[config.mk]
export PLATFORM = ihp-sg13g2
export DESIGN_NAME = sumador_serie_nibbles
export DESIGN_NICKNAME = d
export VERILOG_FILES = /design/src/rtl/sumador_serie_nibbles_pkg.sv /design/src/rtl/sumadorCarryLook_4bits.sv /design/src/rtl/sumador_serie_nibbles.sv
export SDC_FILE = /design/constraint.sdc
export NUM_CORES = 1
export LEC_CHECK = 0
export ABC_AREA = 1
export BUFFER_PORTS_ARGS = -buffer_cell sg13g2_buf_2
export CORE_AREA = 25 25 121 124
export CTS_CLUSTER_DIAMETER = 60
export DETAILED_ROUTE_END_ITERATION = 7
export DIE_AREA = 0 0 146 149
export PLACE_DENSITY = 0.75
export SLEW_MARGIN = 10
export SYNTH_ARGS = -nofsm -noshare
export SYNTH_HDL_FRONTEND = slang
export SYNTH_SLANG_ARGS = --single-unit
export TNS_END_PERCENT = 5
[constraint.sdc]
create_clock -name clk -period 2.4 [get_ports clk]
set_input_delay 0.48 -clock clk [delete_from_list [all_inputs] [get_ports clk]]
set_output_delay 0.48 -clock clk [all_outputs]
set_load 0.01 [all_outputs]
[src/rtl/sumador_serie_nibbles_pkg.sv]
// Shared definitions for the nibble-serial adder: FSM state encoding and nibble width.
package sumador_serie_nibbles_pkg;

  localparam int NIBBLE = 4;

  // Code 2'd3 is unused and falls back to REPOSO in the next-state logic
  typedef enum logic [1:0] {
    REPOSO    = 2'd0,
    SUMANDO   = 2'd1,
    RESULTADO = 2'd2
  } estado_t;

endpackage

[src/rtl/sumadorCarryLook_4bits.sv]
// 4-bit carry-lookahead adder used as the nibble adder by sumador_serie_nibbles.
module sumadorCarryLook_4bits (
  input  logic [3:0] A,
  input  logic [3:0] B,
  input  logic       Ci,
  output logic [3:0] S,
  output logic       Co
);

  logic [3:0] g;
  logic [3:0] p;
  logic [4:0] c;

  // Every carry is expanded from generate/propagate terms instead of rippling
  always_comb begin
    g    = A & B;
    p    = A ^ B;
    c[0] = Ci;
    c[1] = g[0] | (p[0] & Ci);
    c[2] = g[1] | (p[1] & g[0]) | (p[1] & p[0] & Ci);
    c[3] = g[2] | (p[2] & g[1]) | (p[2] & p[1] & g[0]) | (p[2] & p[1] & p[0] & Ci);
    c[4] = g[3] | (p[3] & g[2]) | (p[3] & p[2] & g[1]) | (p[3] & p[2] & p[1] & g[0])
         | (p[3] & p[2] & p[1] & p[0] & Ci);
    S    = p ^ c[3:0];
    Co   = c[4];
  end

endmodule

[src/rtl/sumador_serie_nibbles.sv]
// ANCHO-bit adder that feeds one nibble per cycle through a single 4-bit CLA, LSB first.
// Optional macro SUMADOR_SERIE_OVERFLOW_EN adds the two's-complement overflow output Ov.
module sumador_serie_nibbles
  import sumador_serie_nibbles_pkg::*;
#(
  parameter  int ANCHO   = 16,
  localparam int NIBBLES = ANCHO / NIBBLE
) (
  input  logic             clk,
  input  logic             rst,
  input  logic             in_valid,
  output logic             in_ready,
  input  logic [ANCHO-1:0] A,
  input  logic [ANCHO-1:0] B,
  input  logic             Ci,
  output logic             out_valid,
  input  logic             out_ready,
  output logic [ANCHO-1:0] S,
  output logic             Co
`ifdef SUMADOR_SERIE_OVERFLOW_EN
  ,
  output logic             Ov
`endif
);

  localparam int IW = (NIBBLES > 1) ? $clog2(NIBBLES) : 1;

  estado_t          estado;
  estado_t          estado_sig;
  logic [ANCHO-1:0] op_a;
  logic [ANCHO-1:0] op_b;
  logic [ANCHO-1:0] s_reg;
  logic             carry;
  logic [IW-1:0]    idx;
  logic             ultimo;
  logic [3:0]       nib_s;
  logic             nib_co;

  assign ultimo = (idx == IW'(NIBBLES - 1));

  // Operands are shifted right each pass, so the active nibble always sits in bits [3:0]
  sumadorCarryLook_4bits u_nibble (
    .A  (op_a[NIBBLE-1:0]),
    .B  (op_b[NIBBLE-1:0]),
    .Ci (carry),
    .S  (nib_s),
    .Co (nib_co)
  );

  always_ff @(posedge clk) begin
    if (rst) estado <= REPOSO;
    else     estado <= estado_sig;
  end

  always_comb begin
    estado_sig = estado;
    in_ready   = 1'b0;
    out_valid  = 1'b0;
    case (estado)
      REPOSO: begin
        in_ready = 1'b1;
        if (in_valid) estado_sig = SUMANDO;
      end
      SUMANDO: begin
        if (ultimo) estado_sig = RESULTADO;
      end
      RESULTADO: begin
        out_valid = 1'b1;
        if (out_ready) estado_sig = REPOSO;
      end
      default: estado_sig = REPOSO;
    endcase
  end

  always_ff @(posedge clk) begin
    if (rst) begin
      op_a  <= '0;
      op_b  <= '0;
      s_reg <= '0;
      carry <= 1'b0;
      idx   <= '0;
    end else begin
      case (estado)
        REPOSO: begin
          if (in_valid) begin
            op_a  <= A;
            op_b  <= B;
            carry <= Ci;
            idx   <= '0;
          end
        end
        SUMANDO: begin
          s_reg[NIBBLE*idx +: NIBBLE] <= nib_s;
          carry <= nib_co;
          op_a  <= op_a >> NIBBLE;
          op_b  <= op_b >> NIBBLE;
          idx   <= idx + IW'(1);
        end
        default: ;
      endcase
    end
  end

  assign S  = s_reg;
  assign Co = carry;

`ifdef SUMADOR_SERIE_OVERFLOW_EN
  logic a_msb;
  logic b_msb;
  logic ov_reg;

  // Operand sign bits are kept aside because the operand registers get shifted away
  always_ff @(posedge clk) begin
    if (rst) begin
      a_msb  <= 1'b0;
      b_msb  <= 1'b0;
      ov_reg <= 1'b0;
    end else if (estado == REPOSO && in_valid) begin
      a_msb <= A[ANCHO-1];
      b_msb <= B[ANCHO-1];
    end else if (estado == SUMANDO && ultimo) begin
      ov_reg <= (a_msb == b_msb) && (nib_s[NIBBLE-1] != a_msb);
    end
  end

  assign Ov = ov_reg;
`endif

endmodule

### Word-level counts from Yosys, hierarchy flattened

Cells that the tools add are included.

* input bits: 37
* flip-flop bits (word level): 53
* logic and storage cells: 64
* output and inout port bits: 19

* shift operators: 2
* add/subtract/negate cells: 2
* reduce and logical (&&, ||, !) cells: 4
* equal/unequal tests: 6
* mux-type cells: 15
* bitwise operators: 29

Operator list (number)
* 16-bit one-hot mux with 2 select lines: 2
* 4-bit negator with 34-bit output: 1
* 4-bit by 34-bit variable shift with 16-bit output, first input constant: 1
* 4-bit by 34-bit indexed part select with 16-bit output: 1
* 16-bit two-way mux: 2
* 1-bit AND: 16
* 16-bit bitwise mux: 1
* 1-bit OR: 10
* 2-bit two-way mux: 4
* 4-bit bitwise XOR: 2
* 2-bit != test, second input constant: 3
* 2-bit one-hot mux with 3 select lines: 1
* 4-bit AND: 1
* 2-bit == test, second input constant: 2
* 2-bit one-hot mux with 2 select lines: 1
* 1-bit two-way mux: 3
* 3-bit AND reduction: 1
* 2-bit by 1-bit adder with 2-bit output, second input constant: 1
* 2-bit by 1-bit == test with 1-bit output, second input constant: 1
* 2-bit zero test: 1
* 1-bit one-hot mux with 2 select lines: 1
* 2-bit AND reduction: 1
* 2-bit nonzero test: 1

### Longest topological paths before layout

Gate-level depths: netlist of run 1.

* depth after elaboration: 8
* mapped depth: 10
* gate-level depth less buffers: 10

### Hierarchy

From an unflattened synthesis of run 1, not the netlist that was laid out.

* cells, all modules: 397
* area, all modules: 5740.8 µm²

By module, submodules not included
* sumador_serie_nibbles: area each 5501.3 µm², seq. area each 2596.4 µm², times used 1, cells an instance 373
* sumadorCarryLook_4bits: area each 239.5 µm², seq. area each 0.0 µm², times used 1, cells an instance 24

### Worst setup path after synthesis of run 1

OpenSTA, ideal clock, no wires.

* path kind: input port to flip-flop
* start: in in_valid
* end: reg op_a[0]
* arrival time: 0.993 ns
* stages: 5
* library setup time: 0.128 ns
* path buffers: 2
* path slack: 1.279 ns
* required time: 2.272 ns
* path through: inv_1 -> a21oi_1 -> buf_2 -> buf_1 -> a21oi_1

* longest elaborated chain between the ends: 2

Ends and longest elaborated chain
* from (decl): line sumador_serie_nibbles.sv:11 `input logic in_valid,`
* 2-bit != test (no source line)
* 2-bit AND reduction (no source line)
* to (signal assigned): line sumador_serie_nibbles.sv:95 `op_a <= op_a >> NIBBLE;`
* to (decl): line sumador_serie_nibbles.sv:30 `logic [ANCHO-1:0] op_a;`

Every way passes these cells.
A chain may end at the register's enable or synchronous reset.

### Worst setup path after layout of run 1

* start: in in_valid
* end: reg op_b[8]

* longest elaborated chain between the ends: 2

Ends and longest elaborated chain
* 2-bit != test (no source line)
* 2-bit AND reduction (no source line)
* to (signal assigned): line sumador_serie_nibbles.sv:96 `op_b <= op_b >> NIBBLE;`
* to (decl): line sumador_serie_nibbles.sv:31 `logic [ANCHO-1:0] op_b;`

Every way passes these cells.

==> results of run 1 <==
[metal layers]
metal,up-vias,routed length [um],track usage
Metal5,-,0,0
Metal2,883,4640,0.142
Metal4,0,95,0
Metal3,29,3940,0.0919
Metal1,1170,-,-
[placed cells by master (no fill, tap or decap), drive strengths merged]
cell type,Yosys,layout
nand2,17,17
nor2b,27,27
tiehi,1,53
a21oi,72,72
nor3,1,1
nor2,15,15
buf,16,90
dfrbpq,53,53
xnor2,4,4
o21ai,41,41
inv,10,13
xor2,3,3
a22oi,8,8
[area by class of cell]
cell class                 count  share of cell area
clock buffer                   9              0.0234
clock inverter                 3             0.00292
inverter                      10             0.00973
multi-input combinational    188               0.308
sequential                    53               0.464
tie                           53              0.0688
timing repair buffer          81               0.123
[tightest hold or removal path: cells and delay by family, from the launching register on]
kind	cells	cell delay, ns
and+or+nand+nor	1	0.04
AOI/OAI and AO/OA	1	0.07
DFF	1	0.19
[per-stage QoR]
step                      power, W  std cells   util  hold slack [ns]
after floorplan            0.00142        320      -            0.282
after global placement     0.00148        385  0.603            0.299
after detailed placement   0.00148        385  0.603            0.306
after CTS                  0.00181        397  0.619            0.321
after global routing       0.00187        397  0.619            0.344
final                      0.00179        397  0.619            0.321
[final timing paths]
| check | cells after the start | end | from |
|---|---|---|---|
| max | 8 | op_b[8] | in_valid |
| min reg2reg | 2 | op_a[13] | op_a[13] |
| min | 2 | op_a[13] | op_a[13] |
| max reg2reg | 8 | op_a[0] | estado[0] |
[logic make-up after synthesis]
family / Yosys count / synth area share
AOI/OAI and AO/OA: 121 / 0.247
xor gates and xnor gates: 7 / 0.0226
buffers and inverters: 26 / 0.0391
DFF: 53 / 0.577
other: 1 / 0.00161
and+or+nand+nor: 60 / 0.113
[state kept, by name, indices dropped and copies added, names as in the netlist]
register  cells
Co            1
estado        2
idx           2
op_a         16
S            16
op_b         16
[power by group]
part	switching [W]	total (W)	internal [W]
clock network	0.000184	0.000327	0.000142
logic	0.000110	0.000183	0.0000725
registers	0.0000238	0.00128	0.00126
==> impl_metrics.toml, run 1 <==
[run_status]
status = "finished clean"

[clocking]
cts_tree = "built"
postCtsHoldBufs = 0
cts_buffers = 9
cts.sinks = 53
postCtsSetupBuffers = 0
clkTransAtPathRegs_ns = 0.05
htreeDepth = 3
cts-resized-gates = 0
clk_latency_ns = 0.23
cts_root_buffer = "buf_4"
clk_path_buf_depth = 2

[sta]
finClkSkew_ns = 0.00380
grt_setup_unrepaired = "false"
slew_violations = 0
hold_viol = 0
fin_crit_sh = 0.530
drv_fanout = 0
setup_violations = 0
worst_slew_pin_slew_ns = 0.191
fmax_mhz = 787
period_minus_slack_ns = 1.27
setup_tns_ns = 0
setup_ws_ns = 1.13
slew_headroom = 0.924

[place]
place_ws_ns = 0.897
port-buffer-count = 55
post-dp-hpwl_mm = 6.97
gp_congestion = 0.518
placed_area_mm2 = 0.00545

[critical_path]
cpMostUsedCell = "buf_1"
cp_cell_sequence = "buf_2 > inv_1 > a21oi_1 > buf_1 > buf_1 > buf_1 > o21ai_1 > a21oi_1"
cp-start-kind = "primary input"
slowest_stage = "buf_1"
required_ns = 2.50
cp.arrival_ns = 1.38
end_kind = "flop"
critPathMaxStageDelay_ns = 0.19
cp.buffers_inverters = 5
crit_type = "primary input to flop"
critical-path-top-delay-family = "buffers and inverters"
r2r_slack_ns = 1.18
crit_fanout = 8

[pwr]
ir_drop_mv = 4.20
power_leakage_nw = 239
p_per_area_mw_per_mm2 = 321

[run]
maxCapViolCount = 0

[synthesis]
synth_cell_types = 16
ys.warnings.count = 1
yosys-top-cells-count = "72 x a21oi_1, 53 x dfrbpq_1, 41 x o21ai_1"
netlist_instances = 268
synth_top_area_cell = "dfrbpq_1"
synth_flop_cell = "dfrbpq_1"
ys_seq_area_frac = 0.577
synth_area_leaders = "dfrbpq_1 58%, a21oi_1 15%, o21ai_1 8.3%, nor2b_1 5.2%, nand2_1 2.7%"
avgSynthCellArea_um2 = 16.8
synthDominantCellAreaShare = 0.577
yosysMostFrequentCell = "a21oi_1"
ys_ff_latch = 53
syn_area_mm2 = 0.00450

[floorplan]
dieArea_mm2 = 0.0218
coreArea_mm2 = 0.00903
tap_cells = 0
io_pins = 56
row_count = 25
die-height_um = 149
die_w_um = 146
start_util = 0.499

[hold_path]
min_path_type = "flop to flop"

[final_layout]
diodes = 0
final_area_mm2 = 0.00559
fill_cells = 487
nets = 433
multi_input_area_mm2 = 0.00172
drive_gt1_frac = 0.174
seq_area_mm2 = 0.00260
areaGrowthSynthToFinish_pct = 24.2

[global_routing]
antenna_found_initial = 0
grt_pass1_wl_mm = 13.7
first_global_vias = 2218
track_usage = 0.0570
overflow = 0
grt_max_degree = 9

[detailed_routing]
drt-vias-per-instance = 5.24
drt_iter0_drc = 93
wirelength_mm = 8.68
wl_per_cell_um = 21.9
dr.pass1.iters = 4
drc = 0
postRouteAntennaNets = 0
vias = 2082
Power figures use the tool's default switching activity.
==> run 2: changes to the inputs <==
==> constraint.sdc (replaced) <==
create_clock -name clk -period 1.25 [get_ports clk]
set_input_delay 0.25 -clock clk [delete_from_list [all_inputs] [get_ports clk]]
set_output_delay 0.25 -clock clk [all_outputs]
set_load 0.01 [all_outputs]
==> impl_metrics.toml, run 2 (synthesized netlist as in run 1, its figures left out) <==
[clocking]
cts-resized-gates = 0
cts.sinks = 53
cts_tree = "built"
clk_latency_ns = 0.24
htreeDepth = 3
clk_path_buf_depth = 2
cts_root_buffer = "buf_4"
postCtsSetupBuffers = 0
clkTransAtPathRegs_ns = 0.05
cts_buffers = 9
postCtsHoldBufs = 0

[pwr]
p_int_w = 0.00285
pwr-share-clk = 0.181
comb_power_share = 0.107
power_leakage_nw = 233
p_sw_frac = 0.176
seqPwrFrac = 0.712
p_switching_w = 0.000610
p_per_area_mw_per_mm2 = 606
ir_drop_mv = 6.69
p_total_w = 0.00346

[final_layout]
layout_common_cells = "72 x a21oi_1, 60 x buf_2, 53 x dfrbpq_1, 53 x tiehi, 41 x o21ai_1"
nets = 441
diodes = 0
areaGrowthSynthToFinish_pct = 26.8
fill_cells = 482
final_common_cell = "a21oi_1"
drive_gt1_frac = 0.190
layout.cells.non_filler = 405

[critical_path]
cp.arrival_ns = 1.15
crit_fanout = 4
cpMostUsedCell = "nand2_1"
slowest_stage = "dfrbpq_1"
timing.rr.end = "S[3]"
cp-start-kind = "flop"
r2r_cells = 8
r2r_slack_ns = 0.21
critPathMaxStageDelay_ns = 0.23
crit_type = "flop to flop"
cp_cell_sequence = "inv_1 > o21ai_1 > nand2_1 > nand2_1 > nand2_1 > nand2_1 > xnor2_1 > a21oi_1"
end_kind = "flop"
required_ns = 1.36
reg2reg_from = "Co"

[hold_path]
hold_depth = 2
holdPathEnd = "idx[1]"
min_path_type = "primary input to flop"
min_from = "rst"

[sta]
finClkSkew_ns = 0.00328
whs_ns = 0.184
slew_violations = 0
fmax_mhz = 959
fin_crit_sh = 0.834
setup_violations = 0
hold_viol = 0
grt_setup_unrepaired = "false"
worst_slew_pin_slew_ns = 0.197
period_minus_slack_ns = 1.04
setup_ws_ns = 0.208
slew_headroom = 0.922
drv_fanout = 0
setup_tns_ns = 0

[detailed_routing]
wl_per_cell_um = 20.6
drt_iter0_drc = 119
drc = 0
dr.pass1.iters = 5
wirelength_mm = 8.34
postRouteAntennaNets = 0
drt-vias-per-instance = 5.13
vias = 2078

[global_routing]
overflow = 0
antenna_found_initial = 0
first_global_vias = 2237
track_usage = 0.0543
grt_pass1_wl_mm = 13.2
grt_max_degree = 9

[floorplan]
io_pins = 56
start_util = 0.499
row_count = 25
dieArea_mm2 = 0.0218
coreArea_mm2 = 0.00903
die-height_um = 149
tap_cells = 0
die_w_um = 146

[place]
post-dp-hpwl_mm = 6.69
place_ws_ns = 0.207
port-buffer-count = 55
gp_congestion = 0.525
dp_cells = 393

[run_status]
status = "finished clean"

[run]
maxCapViolCount = 0
-- run 2: cell types whose count changed in the layout (fill, tap and decap cells not counted) --
cell / previous run / this run
buf_2: 55 / 60
buf_8: 0 / 3
-- run 2: layout make-up --
| class | count | area (um^2) | area share |
|---|---|---|---|
| repair buffers | 89 | 804 | 0.141 |
| multi-input cells | 188 | 1720 | 0.302 |
| tie cells | 53 | 385 | 0.0674 |
| inverters | 10 | 54.4 | 0.00954 |
| clock inverters | 3 | 16.3 | 0.00286 |
| flip-flops and latches | 53 | 2600 | 0.455 |
| clock buffers | 9 | 131 | 0.0229 |
-- run 2: how the worst max path moves through the flow --
stage,startpoint,end,slack (ns),cells past startpoint
global route,op_b[0],S[3],0.07,8
floorplan,Co,S[7],0.32,8
CTS,Co,S[3],0.19,8
detailed placement,in_valid,op_a[8],0.21,7
finish,Co,S[3],0.21,8
global placement,Co,S[11],0.21,8
-- run 2: power groups by stage --
stage               logic [W]  registers, W  clock network [W]
finish               0.000369       0.00246           0.000625
CTS                  0.000369       0.00246           0.000660
detailed placement   0.000367       0.00250                  0
floorplan            0.000229       0.00249                  0
global placement     0.000361       0.00250                  0
global route         0.000423       0.00247           0.000716
-- run 2: worst max-delay path, delay by kind of cell (launching register included) --
family,cells,cell delay [ns]
and+or+nand+nor,4,0.24
AOI/OAI and AO/OA,2,0.23
DFF,1,0.23
xor gates and xnor gates,1,0.16
buffers and inverters,1,0.05
-- run 2: metal layers --
layer / part of all wire / GRT usage / up-vias / wire length, um
Metal3: 0.47 / 0.0909 / 19 / 3920
Metal5: 0 / 0 / - / 0
Metal2: 0.52 / 0.131 / 876 / 4310
Metal4: 0.014 / 0 / 0 / 116
Metal1: - / - / 1183 / -
-- run 2: through the flow --
step | utilization | instance area (um^2)
floorplan | - | 4880
global placement | 0.616 | 5560
detailed placement | 0.616 | 5560
CTS | 0.632 | 5710
global route | 0.632 | 5710
finish | 0.632 | 5710
==> run 3: changes to the inputs <==
==> constraint.sdc (replaced) <==
create_clock -name clk -period 1 [get_ports clk]
set_input_delay 0.2 -clock clk [delete_from_list [all_inputs] [get_ports clk]]
set_output_delay 0.2 -clock clk [all_outputs]
set_load 0.01 [all_outputs]
==> impl_metrics.toml, run 3 (synthesized netlist as in run 1, its figures left out) <==
[floorplan]
die_w_um = 146
coreArea_mm2 = 0.00903
start_util = 0.499
dieArea_mm2 = 0.0218
row_count = 25
tap_cells = 0
die-height_um = 149
io_pins = 56

[sta]
slew_headroom = 0.925
setup_ws_ns = 0.0194
setup_violations = 0
slew_violations = 0
fmax_mhz = 1020
drv_fanout = 0
period_minus_slack_ns = 0.981
worst_slew_pin_slew_ns = 0.189
finClkSkew_ns = 0.00655
fin_crit_sh = 0.981
grt_setup_unrepaired = "true"
hold_viol = 0

[detailed_routing]
dr_wl_metal4_um = 27
wirelength_mm = 9.14
wl_metal2_mm = 5.08
vias = 2177
dr.pass1.iters = 4
drt_iter0_drc = 82
metal3_length_mm = 4.04
wl_per_cell_um = 21.6
postRouteAntennaNets = 0
drc = 0
drt-vias-per-instance = 5.13

[critical_path]
end_kind = "flop"
timing.rr.end = "S[11]"
crit_type = "flop to flop"
r2r_slack_ns = 0.02
required_ns = 1.12
cp.arrival_ns = 1.10
reg2reg_from = "op_a[0]"
r2r_cells = 9
cp-start-kind = "flop"
cp-startpoint = "op_a[0]"
crit_end = "S[11]"
crit_fanout = 4

[pwr]
p_total_w = 0.00447
power_leakage_nw = 214
ir_drop_mv = 6.28
p_per_area_mw_per_mm2 = 726

[global_routing]
track_usage = 0.0582
grt_pass1_wl_mm = 14.3
first_global_vias = 2295
antenna_found_initial = 0
overflow = 0
grt_max_degree = 9

[final_layout]
drive_gt1_frac = 0.269
diodes = 0
fill_cells = 463
areaGrowthSynthToFinish_pct = 37.0
nets = 460
layout_common_cells = "68 x a21oi_1, 63 x buf_2, 53 x tiehi"
final_area_mm2 = 0.00617
final_common_cell = "a21oi_1"

[clocking]
cts_tree = "built"
postCtsHoldBufs = 0
clkTransAtPathRegs_ns = 0.05
cts.sinks = 53
htreeDepth = 3
clk_latency_ns = 0.23
cts_buffers = 9
clk_path_buf_depth = 2
cts_root_buffer = "buf_4"

[run]
maxCapViolCount = 0

[place]
place_ws_ns = -0.141
gp_congestion = 0.520
port-buffer-count = 55
post-dp-hpwl_mm = 7.25
placed_area_mm2 = 0.00582

[hold_path]
min_path_type = "primary input to flop"

[run_status]
status = "finished clean"
run 3: cell count changes in the layout (fill, tap and decap cells not counted), sizes merged:
| cell | delta |
|---|---|
| buf | +19 |
run 3: per-layer routing:
layer,up-vias,share of wire,GRT usage
Metal5,-,0,0
Metal1,1227,-,-
Metal3,8,0.44,0.0892
Metal2,942,0.56,0.152
Metal4,0,0.0030,0
run 3: layout make-up:
class	count	area [um^2]	area share
clock inverters	3	16.3	0.00265
clock buffers	9	131	0.0212
inverters	10	59.9	0.00971
tie cells	53	385	0.0624
flip-flops and latches	53	2610	0.423
repair buffers	108	1210	0.196
multi-input cells	188	1760	0.286
run 3: how the worst min path moves through the flow:
stage          startpoint  depth (start not counted)  slack [ns]   endpoint
2_1_floorplan         rst                          1        0.25         Co
3_3_place_gp     op_a[12]                          2        0.30   op_a[12]
3_5_place_dp     op_a[13]                          2        0.31   op_a[13]
4_1_cts         out_ready                          4        0.16  estado[1]
5_1_grt         out_ready                          4        0.16  estado[1]
6_report        out_ready                          4        0.16  estado[1]
run 3: worst max-delay path: stages (launching register included):
cell	delay (ns)
dfrbpq_2	0.20
nor2_2	0.04
o21ai_1	0.10
nand2_1	0.10
nand2_2	0.06
nand2_2	0.05
nand2_2	0.04
xnor2_1	0.09
buf_2	0.12
a21oi_1	0.07
run 3: timing repair:
| item | 4_1_cts | 5_1_grt |
|---|---|---|
| endpoints found under the hold margin | 0 | 0 |
| setup buffers | 5 | 4 |
| endpoints found under the setup margin | 11 | 47 |
| pin swaps | 4 | 8 |
| gates resized for setup | 9 | 19 |
run 3: stage by stage:
step	setup TNS, ns	hold WS, ns	instances	util
floorplan	0	0.253	320	-
finish	0	0.163	424	0.683
detailed placement	-0.827	0.306	403	0.645
global placement	0	0.302	401	0.644
global route	-0.226	0.158	424	0.683
CTS	-0.0178	0.158	420	0.668
run 3: power breakdown:
part	internal, W	switching, W
registers	0.00303	0.0000552
clock network	0.000341	0.000450
logic	0.000288	0.000308
total	0.00366	0.000813
